### src/rtl/regfile_scheduler.sv
`default_nettype none
// ============================================================================
// Module      : regfile_scheduler
// Description : Register-file scoreboard and write-port scheduler.
//               Tracks outstanding writes to R0..R14, refuses issue on
//               RAW/WAW hazards or a second long op, and arbitrates the
//               single-cycle ALU and the long-op result onto one registered
//               register-file write port (ALU has fixed priority).
// Ports       : clk, rst (synchronous, active-high)
//               issue_valid/op/we/rn/rm/ra/rd -> stall (combinational)
//               alu_wb_valid/rd/data           (never back-pressured)
//               long_wb_valid/rd/data -> long_wb_ready
//               WE, destination_register, WD   (registered write port)
//               busy_mask, long_pend, wb_err, stall_cnt (status)
// Options     : RF_SCHED_BYPASS_EN - when defined, a busy bit released by a
//               writeback accepted this cycle does not cause stall this cycle.
// Revision    : 1.0 - initial release
// ============================================================================
module regfile_scheduler (
    input  logic        clk,
    input  logic        rst,
    input  logic        issue_valid,
    input  logic [1:0]  issue_op,
    input  logic        issue_we,
    input  logic [3:0]  issue_rn,
    input  logic [3:0]  issue_rm,
    input  logic [3:0]  issue_ra,
    input  logic [3:0]  issue_rd,
    output logic        stall,
    input  logic        alu_wb_valid,
    input  logic [3:0]  alu_wb_rd,
    input  logic [31:0] alu_wb_data,
    input  logic        long_wb_valid,
    input  logic [3:0]  long_wb_rd,
    input  logic [31:0] long_wb_data,
    output logic        long_wb_ready,
    output logic        WE,
    output logic [3:0]  destination_register,
    output logic [31:0] WD,
    output logic [14:0] busy_mask,
    output logic        long_pend,
    output logic        wb_err,
    output logic [15:0] stall_cnt
);

    localparam logic [1:0]  c_OP_LONG  = 2'b11;
    localparam logic [3:0]  c_R15      = 4'd15;
    localparam logic [15:0] c_CNT_MAX  = 16'hFFFF;

    typedef enum logic [0:0] {
        S_IDLE      = 1'b0,
        S_LONG_PEND = 1'b1
    } state_t;

    state_t      r_state;
    state_t      w_state_nxt;

    logic [14:0] r_busy;
    logic        r_we;
    logic [3:0]  r_dest;
    logic [31:0] r_wd;
    logic        r_wb_err;
    logic [15:0] r_stall_cnt;

    logic        w_long_acc;
    logic        w_wb_acc;
    logic [3:0]  w_wb_rd;
    logic [31:0] w_wb_data;
    logic        w_wb_write;
    logic        w_wb_err_evt;
    logic        w_accept;
    logic        w_is_long;
    logic [14:0] w_set_mask;
    logic [14:0] w_clr_mask;
    logic [14:0] w_hazard_busy;
    logic [14:0] w_busy_nxt;
    logic        w_stall;

    // Index 15 reads as never busy: the mask is widened with a constant 0.
    function automatic logic f_busy(input logic [14:0] mask, input logic [3:0] idx);
        logic [15:0] m;
        m = {1'b0, mask};
        return m[idx];
    endfunction

    // ------------------------------------------------------------------
    // Writeback arbitration: at most one result is taken per cycle and
    // the ALU always wins, so the long producer must hold its data.
    // ------------------------------------------------------------------
    always_comb begin
        w_long_acc   = long_wb_valid && !alu_wb_valid;
        w_wb_acc     = alu_wb_valid || w_long_acc;
        w_wb_rd      = alu_wb_valid ? alu_wb_rd   : long_wb_rd;
        w_wb_data    = alu_wb_valid ? alu_wb_data : long_wb_data;
        w_wb_write   = w_wb_acc && (w_wb_rd != c_R15);
        // R15 or a register with no outstanding write both flag an error.
        w_wb_err_evt = w_wb_acc && !f_busy(r_busy, w_wb_rd);
        w_clr_mask   = '0;
        for (int i = 0; i < 15; i++) begin
            w_clr_mask[i] = w_wb_write && (w_wb_rd == 4'(i));
        end
    end

`ifdef RF_SCHED_BYPASS_EN
    // Same-cycle release: a bit being cleared now no longer blocks issue.
    assign w_hazard_busy = r_busy & ~w_clr_mask;
`else
    assign w_hazard_busy = r_busy;
`endif

    // ------------------------------------------------------------------
    // Hazard detection and issue acceptance
    // ------------------------------------------------------------------
    always_comb begin
        w_is_long = (issue_op == c_OP_LONG);
        w_stall   = issue_valid && (f_busy(w_hazard_busy, issue_rn) ||
                                    f_busy(w_hazard_busy, issue_rm) ||
                                    f_busy(w_hazard_busy, issue_rd) ||
                                    (w_is_long && f_busy(w_hazard_busy, issue_ra)) ||
                                    (w_is_long && (r_state == S_LONG_PEND)));
        w_accept  = issue_valid && !w_stall;
        w_set_mask = '0;
        for (int i = 0; i < 15; i++) begin
            w_set_mask[i] = w_accept && issue_we && (issue_rd == 4'(i));
        end
        // Set wins over clear when an issue and a writeback hit the same bit.
        w_busy_nxt = (r_busy & ~w_clr_mask) | w_set_mask;
    end

    // ------------------------------------------------------------------
    // Long-op FSM
    // ------------------------------------------------------------------
    always_comb begin
        w_state_nxt = r_state;
        case (r_state)
            S_IDLE: begin
                if (w_accept && w_is_long) begin
                    w_state_nxt = S_LONG_PEND;
                end
            end
            S_LONG_PEND: begin
                if (w_long_acc) begin
                    w_state_nxt = S_IDLE;
                end
            end
            default: w_state_nxt = S_IDLE;
        endcase
    end

    always_ff @(posedge clk) begin
        if (rst) begin
            r_state <= S_IDLE;
        end else begin
            r_state <= w_state_nxt;
        end
    end

    // ------------------------------------------------------------------
    // Scoreboard, write port and status registers
    // ------------------------------------------------------------------
    always_ff @(posedge clk) begin
        if (rst) begin
            r_busy      <= '0;
            r_we        <= 1'b0;
            r_dest      <= '0;
            r_wd        <= '0;
            r_wb_err    <= 1'b0;
            r_stall_cnt <= '0;
        end else begin
            r_busy <= w_busy_nxt;
            r_we   <= w_wb_write;
            if (w_wb_write) begin
                r_dest <= w_wb_rd;
                r_wd   <= w_wb_data;
            end
            if (w_wb_err_evt) begin
                r_wb_err <= 1'b1;
            end
            if (w_stall && (r_stall_cnt != c_CNT_MAX)) begin
                r_stall_cnt <= r_stall_cnt + 16'd1;
            end
        end
    end

    assign stall                = w_stall;
    assign long_wb_ready        = !alu_wb_valid;
    assign WE                   = r_we;
    assign destination_register = r_dest;
    assign WD                   = r_wd;
    assign busy_mask            = r_busy;
    assign long_pend            = (r_state == S_LONG_PEND);
    assign wb_err               = r_wb_err;
    assign stall_cnt            = r_stall_cnt;

endmodule
`default_nettype wire

### config.mk
export PLATFORM = asap7
export DESIGN_NAME = regfile_scheduler
export DESIGN_NICKNAME = d
export VERILOG_FILES = /design/src/rtl/regfile_scheduler.sv
export SDC_FILE = /design/constraint.sdc
export NUM_CORES = 1
export LEC_CHECK = 0
export CAP_MARGIN = 0
export CORE_UTILIZATION = 57
export CORNER = BC
export CTS_BUF_LIST = BUFx4_ASAP7_75t_R
export DETAILED_ROUTE_END_ITERATION = 8
export DONT_BUFFER_PORTS = 1
export GPL_ROUTABILITY_DRIVEN = 1
export MAX_ROUTING_LAYER = M5
export PLACE_DENSITY = 0.85
export REMOVE_ABC_BUFFERS = 1
export SLEW_MARGIN = 30
export SYNTH_ARGS = -nofsm -noshare
export SYNTH_HDL_FRONTEND = slang
export SYNTH_SLANG_ARGS = --single-unit
### constraint.sdc
# times in ps, capacitances in fF
create_clock -name clk -period 370 [get_ports clk]
set_input_delay 111 -clock clk [delete_from_list [all_inputs] [get_ports clk]]
set_output_delay 111 -clock clk [all_outputs]
set_load 2 [all_outputs]
# Word-level counts from Yosys, hierarchy flattened
# Cells that the tools add are included.
word_totals:
  input_bits: 96
  elab_cells: 113
  register_bits: 70
op_classes:
  bitwise: 4
  addsub: 1
  order_cmp: 5
  reduce_logical: 50
  muxes: 15
  n_eq_ne: 31
ops:
  columns: ["op", "n"]
  rows:
  - ["$eq A4 B4 Y1 const B", 14]
  - ["$logic_and A1 B1 Y1", 40]
  - ["$eq A4 B3 Y1 const B", 8]
  - ["$mux W32", 1]
  - ["$lt A4 B5 Y1 const B", 5]
  - ["$bmux W1 S4", 5]
  - ["$add A16 B1 Y16 const B", 1]
  - ["$eq A4 B2 Y1 const B", 4]
  - ["$ne A16 B16 Y1 const B", 1]
  - ["$and A15 B15 Y15", 1]
  - ["$not A15 Y15", 1]
  - ["$or A15 B15 Y15", 1]
  - ["$eq A4 B1 Y1 const B", 2]
  - ["$logic_not A4 Y1", 2]
  - ["$mux W1", 7]
  - ["$logic_or A1 B1 Y1", 5]
  - ["$mux W4", 1]
  - ["$ne A4 B4 Y1 const B", 1]
  - ["$logic_not A1 Y1", 3]
  - ["$eq A2 B2 Y1 const B", 1]
  - ["$pmux W1 S2", 1]
  - ["$not A1 Y1", 1]

# Logic depth before layout (Yosys ltp)
# Gate-level depths: netlist of run 1.
logic_depth:
  depth_word: 12
  depth_mapped: 11

# Least setup slack after synthesis of run 1
# Ideal clock, no wire load.
synth_path:
  path_type: "input to output"
  start: "input port issue_rm[0]"
  end: "output port stall"
  stages: 8
  t_arrival_ps: 284.5
  slack_ps: -25.5
  path_cell_list: "BUFx2 INVx1 OR3x1 OA211x2 OR3x1 AND5x2 NAND2x1 AND2x2"
synth_via:
  elab_chain_cells: 7
synth_lines:
  columns: ["element", "line", "source"]
  rows:
  - ["start, declared", "26", "input logic [3:0] issue_rm,"]
  - ["$bmux W1 S4", "83", "return m[idx];"]
  - ["$mux W1 (not written as such)", "83", null]
  - ["$logic_or A1 B1 Y1", "116", "w_stall = issue_valid && (f_busy(w_hazard_busy, issue_rn) ||"]
  - ["$logic_or A1 B1 Y1", "117", "f_busy(w_hazard_busy, issue_rm) ||"]
  - ["$logic_or A1 B1 Y1", "118", "f_busy(w_hazard_busy, issue_rd) ||"]
  - ["$logic_or A1 B1 Y1", "119", "(w_is_long && f_busy(w_hazard_busy, issue_ra)) ||"]
  - ["$logic_and A1 B1 Y1", "116", null]
  - ["end, declared", "29", "output logic stall,"]
# No other way between the ends. The select of a mux whose other input is x is not followed.

# Final worst setup path of run 1
layout_path:
  start: "input port issue_rd[0]"
  end: "output port stall"
layout_via:
  elab_chain_cells: 6
layout_lines:
  columns: ["element", "line", "source"]
  rows:
  - ["start, declared", "28", "input logic [3:0] issue_rd,"]
  - ["$bmux W1 S4", "83", null]
  - ["$mux W1 (not written as such)", "83", null]
  - ["$logic_or A1 B1 Y1", "117", null]
  - ["$logic_or A1 B1 Y1", "118", null]
  - ["$logic_or A1 B1 Y1", "119", null]
  - ["$logic_and A1 B1 Y1", "116", null]
# No other way between the ends. The select of a mux whose other input is x is not followed.

==> results of run 1 <==
[final timing paths]
kind	depth (start not counted)	from	slack, ps	to
max	7	issue_rd[0]	7	stall
min	1	wb_err	36	wb_err
max reg2reg	9	stall_cnt[0]	83	stall_cnt[1]
min reg2reg	1	wb_err	36	wb_err
[sequential cells by signal, indices dropped and copies added, names as in the netlist]
| name | count |
|---|---|
| destination_register | 4 |
| busy_mask | 15 |
| wb_err | 1 |
| WE | 1 |
| stall_cnt | 16 |
| WD | 32 |
| long_pend | 1 |
[cell usage in the layout, fill, tap and decap left out, types with 3 or more instances in the layout]
| cell type | count |
|---|---|
| OR4x1 | 9 |
| OR2x2 | 4 |
| NOR2x1 | 17 |
| OR5x1 | 5 |
| AOI211x1 | 6 |
| OR3x1 | 20 |
| OA211x2 | 63 |
| AND4x1 | 4 |
| BUFx3 | 6 |
| INVx3 | 4 |
| BUFx4 | 9 |
| AND3x2 | 4 |
| AOI21x1 | 19 |
| INVx1 | 95 |
| NAND2x1 | 71 |
| OAI21x1 | 4 |
| AO31x2 | 3 |
| AO21x1 | 65 |
| AO221x1 | 6 |
| DFFHQNx1 | 69 |
| AND3x1 | 8 |
| OA21x2 | 9 |
| AND2x2 | 48 |
[per-layer routing]
metal	wire, microns	part of all wire [%]	global-route usage, %	vias to the layer above
M5	65	4.3	3.24	0
M3	647	43	20.0	413
M1	-	-	-	1958
M6	0	0	-	0
M7	0	0	-	-
M2	564	38	24.2	2619
M4	221	15	5.68	85
[per-stage QoR]
step | cell area, sq um | TNS (ps)
5_1_grt | 68.6 | 0
3_5_place_dp | 67.1 | 0
2_1_floorplan | 64.2 | -3390
3_3_place_gp | 67.1 | 0
6_report | 68.6 | 0
4_1_cts | 68.6 | 0
[power groups by stage]
stage / Sequential [uW] / Combinational [uW] / Clock (uW)
3_5_place_dp: 325 / 134 / 0
3_3_place_gp: 325 / 132 / 0
2_1_floorplan: 323 / 123 / 0
6_report: 315 / 134 / 177
4_1_cts: 315 / 134 / 178
5_1_grt: 316 / 141 / 187
[worst max-delay path, delay by kind of cell]
family,cells,cell delay (ps)
AND/OR/NAND/NOR,4,70
AO/OA/AOI/OAI,2,58
buffers and inverters,1,11
[cell families after synthesis]
logic type / count (synthesis) / synth area share [%]
DFF: 70 / 30.4
buffers and inverters: 133 / 10.6
AOI/OAI and AO/OA: 185 / 31.2
xor gates and xnor gates: 1 / 0.239
and+or+nand+nor: 198 / 27.5
[repair_timing]
action | in CTS | in global routing
hold buffers | 0 | 0
gates resized for setup | 0 | 1
setup endpoints to repair | 0 | 1
[area by class of cell]
cell class | count | area, sq um | share of cell area, %
Clock inverter | 7 | 0.510 | 0.744
Inverter | 95 | 4.16 | 6.06
Timing Repair Buffer | 7 | 0.671 | 0.978
Sequential cell | 70 | 20.4 | 29.8
Tap cell | 78 | 2.27 | 3.32
Clock buffer | 9 | 0.919 | 1.34
Multi-Input combinational cell | 384 | 39.6 | 57.8
==> run metrics, run 1 <==
Worst EP arrival 252 ps; Routed Antenna Nets 0; Mapped Cells a little under 600; Die ar. ~170 sq um; Clock Skews around 3.4 ps; Crit Path Max Fanout 10; crit-path max cell delay between 30 and 40 ps; clock sink total 70; Logic pwr share about 22%; clock-pin slew on the worst setup and hold paths about 18 ps; final period utilization around 100%; Inst Count DP approximately 630; Initial Utilization between 50% and 60%; IO Count approximately 170; setup violators final 0; Die Span X about 13 microns; sequential-to-total area share from yosys stat 30.4%; critical-path cell with the highest stage delay AND5x2; crit-path cells INVx1, OA211x2, NOR2x1, OA222x2, AND5x2, NAND2x1, AND2x2; final core area utilization 60.3%; Switching Fraction 30.8%; Final Critical Period 363 ps; Die Ht 12.9 microns; internal power about 430 uW; initial DRC count 155; Max Root-Sink Buffers 2; DRC viols 0; core box area ~110 sq um; Hold WS 36.4 ps; status finished, final reports clean; dpl hpwl ~1100 microns; Mapped Area 67.2 sq um; Clock power frac between 20% and 30%; Total Routing Usage GR about 14%; vias approximately 5000; Worst Hold Class reg2reg; share of layout cells above drive strength 1 between 20% and 30%; Final #Nets around 660; P&R area growth vs syn 2.11%; power density cells 9130 nW/um^2; sequential power share approximately half; DRT Pass-1 Iters 4; # rows 39; H-Tree Depth 3; Final Non-Filler Cells between 600 and 700; total power 626 uW; Max-cap violations 0; WL/cell between 2 and 2.5 microns; root buf cell BUFx4; critical path class in2out; PortBufs 0; first-pass GRT wire length 2310 microns; YS warnings 1; setup bufs post-CTS 0; final count of pins violating max slew 0; FMAX between 2000 and 3000 MHz; Avg Cell Area, Syn between 0.1 and 0.15 sq um; largest net degree at the start of global routing 52; Slew headroom roughly half; post-synthesis register bit count 70; DRT Wirelength between 1000 and 1500 microns; startpoint types primary input; Placer Congestion approximately 0.63; antenna diode count 0; Worst Tran Pin Value roughly 150 ps; post-synth cell types 37; pre-CTS setup slack 7.60 ps; CTS Buf Count 9; RSZ-0062 raised after global routing no; vias in the first global route 4820; most frequent cell after synthesis INVx1; Synth top area share 30.4%; type of element capturing the critical path output pin; FILL cells between 500 and 600; GRT overflow 0; leakage dissipation approximately 0.042 uW; CTS tree built; vias per cell approximately 7.8; Setup WS post-layout around 6.6 ps; switching power 193 uW; CP Data Required Time roughly 260 ps; clock latency on the worst-skew pair between 40 and 50 ps; main area contributors after synthesis DFFHQNx1 (30%), OA211x2 (11%), NAND2x1 (9.2%), AO21x1 (8.6%), AND2x2 (6.3%); cell taking the most area after synthesis DFFHQNx1; top_reg_cell synth DFFHQNx1; Synth async-reset ratio 0%; Commonest cells post-synth INVx1 (95), NAND2x1 (71), DFFHQNx1 (70), AO21x1 (66), OA211x2 (63); Max VDD drop roughly 3400 uV; Hold Fails Final Rpt 0
(Power assumes the default switching activity.)
==> run 2: changes to the inputs <==
Settings changed: CORE_UTILIZATION 57 to 50, PLACE_DENSITY 0.85 to 0.77.
==> run metrics, run 2 (synthesized netlist as in run 1, its figures left out) <==
P&R area growth vs syn 2.60%; crit-path max cell delay 63 ps (+29 ps); startpoint types register; WL/cell 2.27 microns (-1.4%); first-pass GRT wire length 2300 microns (-0.61%); post-CTS sizing 0 (unchanged); vias per cell 7.59 (-2.8%); final period utilization 98.3% (+0.10 points); Worst Tran Pin Value 75.0 ps (-79.1 ps); Routed Antenna Nets 0 (unchanged); critical-path cell with the highest stage delay DFFHQNx1; GR Util M4 5.45% (-0.23 points); busiest grt layer M2; CTS tree built; Final Critical Period 364 ps (+0.381 ps); max reg flops 32 (unchanged); root buf cell BUFx4; CP Data Required Time 259 ps (about the same); final count of pins violating max slew 0 (unchanged); critical path class reg2out; FILL cells 681 (+15%); switching power 199 uW (+3.3%); H-Tree Depth 3 (unchanged); GRT overflow 0 (unchanged); RSZ-0062 raised after global routing no; clock-pin slew on the worst setup and hold paths 19 ps (about the same); Die Ht 13.6 microns (+5.7%); GRT M2 Usage 21.9% (-2.3 points); initial DRC count 166 (+7.1%); antenna diode count 0 (unchanged); Hold Fails Final Rpt 0 (unchanged); type of element capturing the critical path output pin; setup violators final 0 (unchanged); Max VDD drop 3190 uV (-7.1%); clock latency on the worst-skew pair 48 ps (about the same); Total Routing Usage GR 12.9% (-1.2 points); CTS Buf Count 9 (unchanged); FMAX 2750 MHz (-0.10%); IO Count 168 (unchanged); Placer Congestion 0.608 (-3.5%); Worst Hold Class reg2reg; setup bufs post-CTS 0 (unchanged); share of layout cells above drive strength 1 29.1% (-0.051 points); Max Root-Sink Buffers 2 (unchanged); leakage dissipation 0.0420 uW (+0.28%); vias in the first global route 4776 (-0.91%); Final #Nets 664 (+0.15%); vias 4985 (-1.8%); power density cells 9210 nW/um^2 (+0.82%); Worst EP arrival 253 ps (about the same); # rows 42 (+7.7%); crit-path cells AND2x2, AO21x1, OR3x1, AND5x1, OR3x1, NAND2x1, AND2x2; core box area 131 sq um (+15%); Inst Count DP 641 (+1.1%); DRC viols 0 (unchanged); Logic pwr share 21.1% (-0.4 points); Initial Utilization 51.3% (-7.8 points); DRT Wirelength 1490 microns (-0.33%); final core area utilization 52.6% (-7.7 points); Slew headroom 76.6% (+25 points); Clock power frac 29.4% (+1.1 points); DRT Pass-1 Iters 4 (unchanged); Hold WS 36.9 ps (+0.475 ps); Die Span X 13.6 microns (+5.7%); sequential power share 49.6% (-0.7 points); Final Non-Filler Cells 657 (+1.1%); status finished, final reports clean; internal power 435 uW (+0.41%); Clock Skews 2.98 ps (-0.409 ps); Die ar. 185 sq um (+12%); most common cell after layout, fill and taps aside INVx1; PortBufs 0 (unchanged); Switching Fraction 31.4% (+0.61 points); dpl hpwl 1150 microns (+0.40%); Max-cap violations 0 (unchanged); clock sink total 70 (unchanged); Hold Buf Count CTS 0 (unchanged); largest net degree at the start of global routing 41 (-21%); M3 GRT Util 17.9% (-2.1 points); commonest cells after routing, fill and taps aside INVx1 (95), NAND2x1 (71), DFFHQNx1 (70); Crit Path Max Fanout 7 (-3)
[run 2: final timing paths]
kind | from | endpoint | slack [ps] | depth (start not counted)
max | busy_mask[3] | stall | 6 | 7
max reg2reg | stall_cnt[0] | stall_cnt[8] | 87 | 8
min | wb_err | wb_err | 37 | 1
min reg2reg | wb_err | wb_err | 37 | 1
[run 2: power by group through the flow]
stage	registers (uW)	logic [uW]	clock network (uW)
detailed placement	325	134	0
finish	314	134	186
floorplan	323	123	0
CTS	315	134	189
global placement	325	132	0
global route	315	140	199
[run 2: layout make-up]
class	count	area, sq um	share of cell area, %
clock buffer	9	0.919	1.33
clock inverter	7	0.598	0.867
inverter	95	4.16	6.03
multi-input combinational	384	39.6	57.5
sequential	70	20.4	29.6
tap	84	2.45	3.55
timing repair buffer	8	0.758	1.10
[run 2: worst max-delay path, delay by kind of cell, from the launching register on]
| family | cells | cell delay, ps |
|---|---|---|
| AND/OR/NAND/NOR | 6 | 126 |
| flip-flops | 1 | 63 |
| AO/OA/AOI/OAI | 1 | 15 |
[run 2: metal layers]
layer	part of all wire (%)	wire length (microns)	vias to the layer above
M2	38	569	2563
M6	0	0	0
M1	-	-	1960
M3	43	644	386
M5	4.7	70	0
M4	14	210	76
M7	0	0	-
[run 2: per-stage QoR]
stage | setup WS, ps | total power [uW] | cell area, sq um | setup TNS [ps]
4_1_cts | 6.97 | 638 | 68.9 | 0
3_3_place_gp | 11.9 | 457 | 67.4 | 0
3_5_place_dp | 8.77 | 458 | 67.4 | 0
5_1_grt | 0.574 | 654 | 68.9 | 0
2_1_floorplan | -92.0 | 447 | 64.2 | -3390
6_report | 6.26 | 635 | 68.9 | 0
==> run 3: changes to the inputs <==
Settings changed: CORE_MARGIN from default to 1.5.
==> run metrics, run 3 (synthesized netlist as in run 1, its figures left out) <==
total power 631 uW (-0.48%); Worst Hold Class reg2reg; FMAX 2760 MHz (+0.37%); core box area 131 sq um (unchanged); Routed Antenna Nets 0 (unchanged); root buf cell BUFx4; hold endpoint wb_err; startpoint types primary input; most common cell after layout, fill and taps aside INVx1; final count of pins violating max slew 0 (unchanged); Buf/Inv on CP 1 (+1); r2r startpoint stall_cnt[0]; setup violators final 0 (unchanged); P&R area growth vs syn 2.56% (about the same); CTS Buf Count 9 (unchanged); critical-path cell with the highest stage delay AND5x2; Total Routing Usage GR 11.8% (-1.0 points); H-Tree Depth 3 (unchanged); area of the multi-input gates 39.6 sq um (unchanged); Initial Utilization 51.3% (unchanged); CTS tree built; DRT Wirelength 1630 microns (+9.1%); Crit path max-delay family simple AND/OR/NAND/NOR gates; FILL cells 660 (-3.1%); DRT Pass-1 Iters 4 (unchanged); r2r worst-path depth 9 (+1); clock latency on the worst-skew pair 47 ps (about the same); clock-pin slew on the worst setup and hold paths 17 ps (-2 ps); crit-path max cell delay 34 ps (-29 ps); commonest cells after routing, fill and taps aside INVx1 (95), NAND2x1 (71), DFFHQNx1 (68); Placer Congestion 0.614 (+1.1%); Hold WS 36.0 ps (-0.860 ps); Sequential Area 20.4 sq um (+0.14%); dpl hpwl 1250 microns (+8.2%); leakage dissipation 0.0420 uW (about the same); IO Count 168 (unchanged); Max-cap violations 0 (unchanged); Max Root-Sink Buffers 2 (unchanged); Die Span X 14.6 microns (+7.4%); Final #Nets 664 (unchanged); Slew headroom 69.9% (-6.6 points); # rows 42 (unchanged); reg-to-reg endpoint stall_cnt[7]; GRT overflow 0 (unchanged); power density cells 9170 nW/um^2 (-0.44%); PortBufs 0 (unchanged); Setup WS post-layout 7.61 ps (+1.35 ps); crit path from issue_rd[0]; first-pass GRT wire length 2430 microns (+5.7%); antenna diode count 0 (unchanged); Hold Fails Final Rpt 0 (unchanged); critical path class in2out; Final Critical Period 362 ps (-1.35 ps); DRC viols 0 (unchanged); max reg flops 32 (unchanged); type of element capturing the critical path output pin; status finished, final reports clean; hold path start wb_err; vias 5092 (+2.1%); clock sink total 70 (unchanged); Worst EP arrival 251 ps (about the same); WL/cell 2.48 microns (+9.1%); crit-path cells INVx1, OA211x2, NOR2x1, OA222x2, AND5x2, NAND2x1, AND2x2; Inst Count DP 641 (unchanged); hold path cells 1 (unchanged); Worst Tran Pin Value 96.2 ps (+21.2 ps); Max VDD drop 3360 uV (+5.5%); Die ar. 213 sq um (+15%); Final Non-Filler Cells 657 (unchanged); vias per cell 7.75 (+2.1%); Clock Skews 2.88 ps (-0.109 ps); Worst R2R Setup Slack 85 ps (-2 ps); RSZ-0062 raised after global routing no; Die Ht 14.6 microns (+7.4%); Crit Path Max Fanout 10 (+3); pre-CTS setup slack 8.52 ps (-0.248 ps); CP Data Required Time 259 ps (about the same); initial DRC count 177 (+6.6%); vias in the first global route 4720 (-1.2%); share of layout cells above drive strength 1 29.5% (+0.35 points); final period utilization 97.9% (-0.37 points); largest net degree at the start of global routing 44 (+7.3%)
-- run 3: per-layer routing --
metal | track usage (%) | vias up | routed length, microns
M1 | - | 1960 | -
M2 | 19.5 | 2645 | 604
M3 | 15.8 | 410 | 672
M4 | 6.31 | 77 | 268
M5 | 3.36 | 0 | 84
M6 | - | 0 | 0
M7 | - | - | 0
-- run 3: worst max-delay path by stage --
stage | endpoint | depth (start not counted) | slack, ps
floorplan | WD[0] | 5 | -92
global placement | stall | 7 | 12
detailed placement | stall | 7 | 9
CTS | stall | 7 | 7
global route | stall | 7 | 0.7
finish | stall | 7 | 8
-- run 3: report_power, final --
part | switching, uW | total (uW) | internal (uW) | leakage [uW]
registers | 12.1 | 315 | 303 | 0.0114
logic | 71.9 | 135 | 62.9 | 0.0295
clock network | 105 | 182 | 76.3 | 0.00105
total | 189 | 631 | 442 | 0.0420
-- run 3: layout make-up --
type	instances	share of cell area (%)
sequential	70	29.7
multi-input combinational	384	57.5
clock inverter	5	0.487
inverter	95	6.03
tap	84	3.56
clock buffer	11	1.63
timing repair buffer	8	1.10
-- run 3: what timing repair did --
item	in CTS	in global routing
setup buffers	0	0
endpoints found under the setup margin	0	1
hold buffers	0	0
resized for setup	0	2
-- run 3: worst register-to-register path, stage by stage (launching register included) --
cell and delay, ps:
DFFHQNx1 49, OR3x1 29, OR2x2 23, OR5x1 46, NOR2x2 19, AND5x2 34
AOI211x1 9, BUFx3 26, AO21x1 23, OA211x2 25
-- run 3: through the flow --
stage | cell area (sq um) | utilization, % | setup TNS, ps
after floorplan | 64.2 | - | -3390
after global placement | 67.4 | 51.4 | 0
after detailed placement | 67.4 | 51.4 | 0
after CTS | 68.9 | 52.5 | 0
after global routing | 68.9 | 52.6 | 0
final | 68.9 | 52.6 | 0
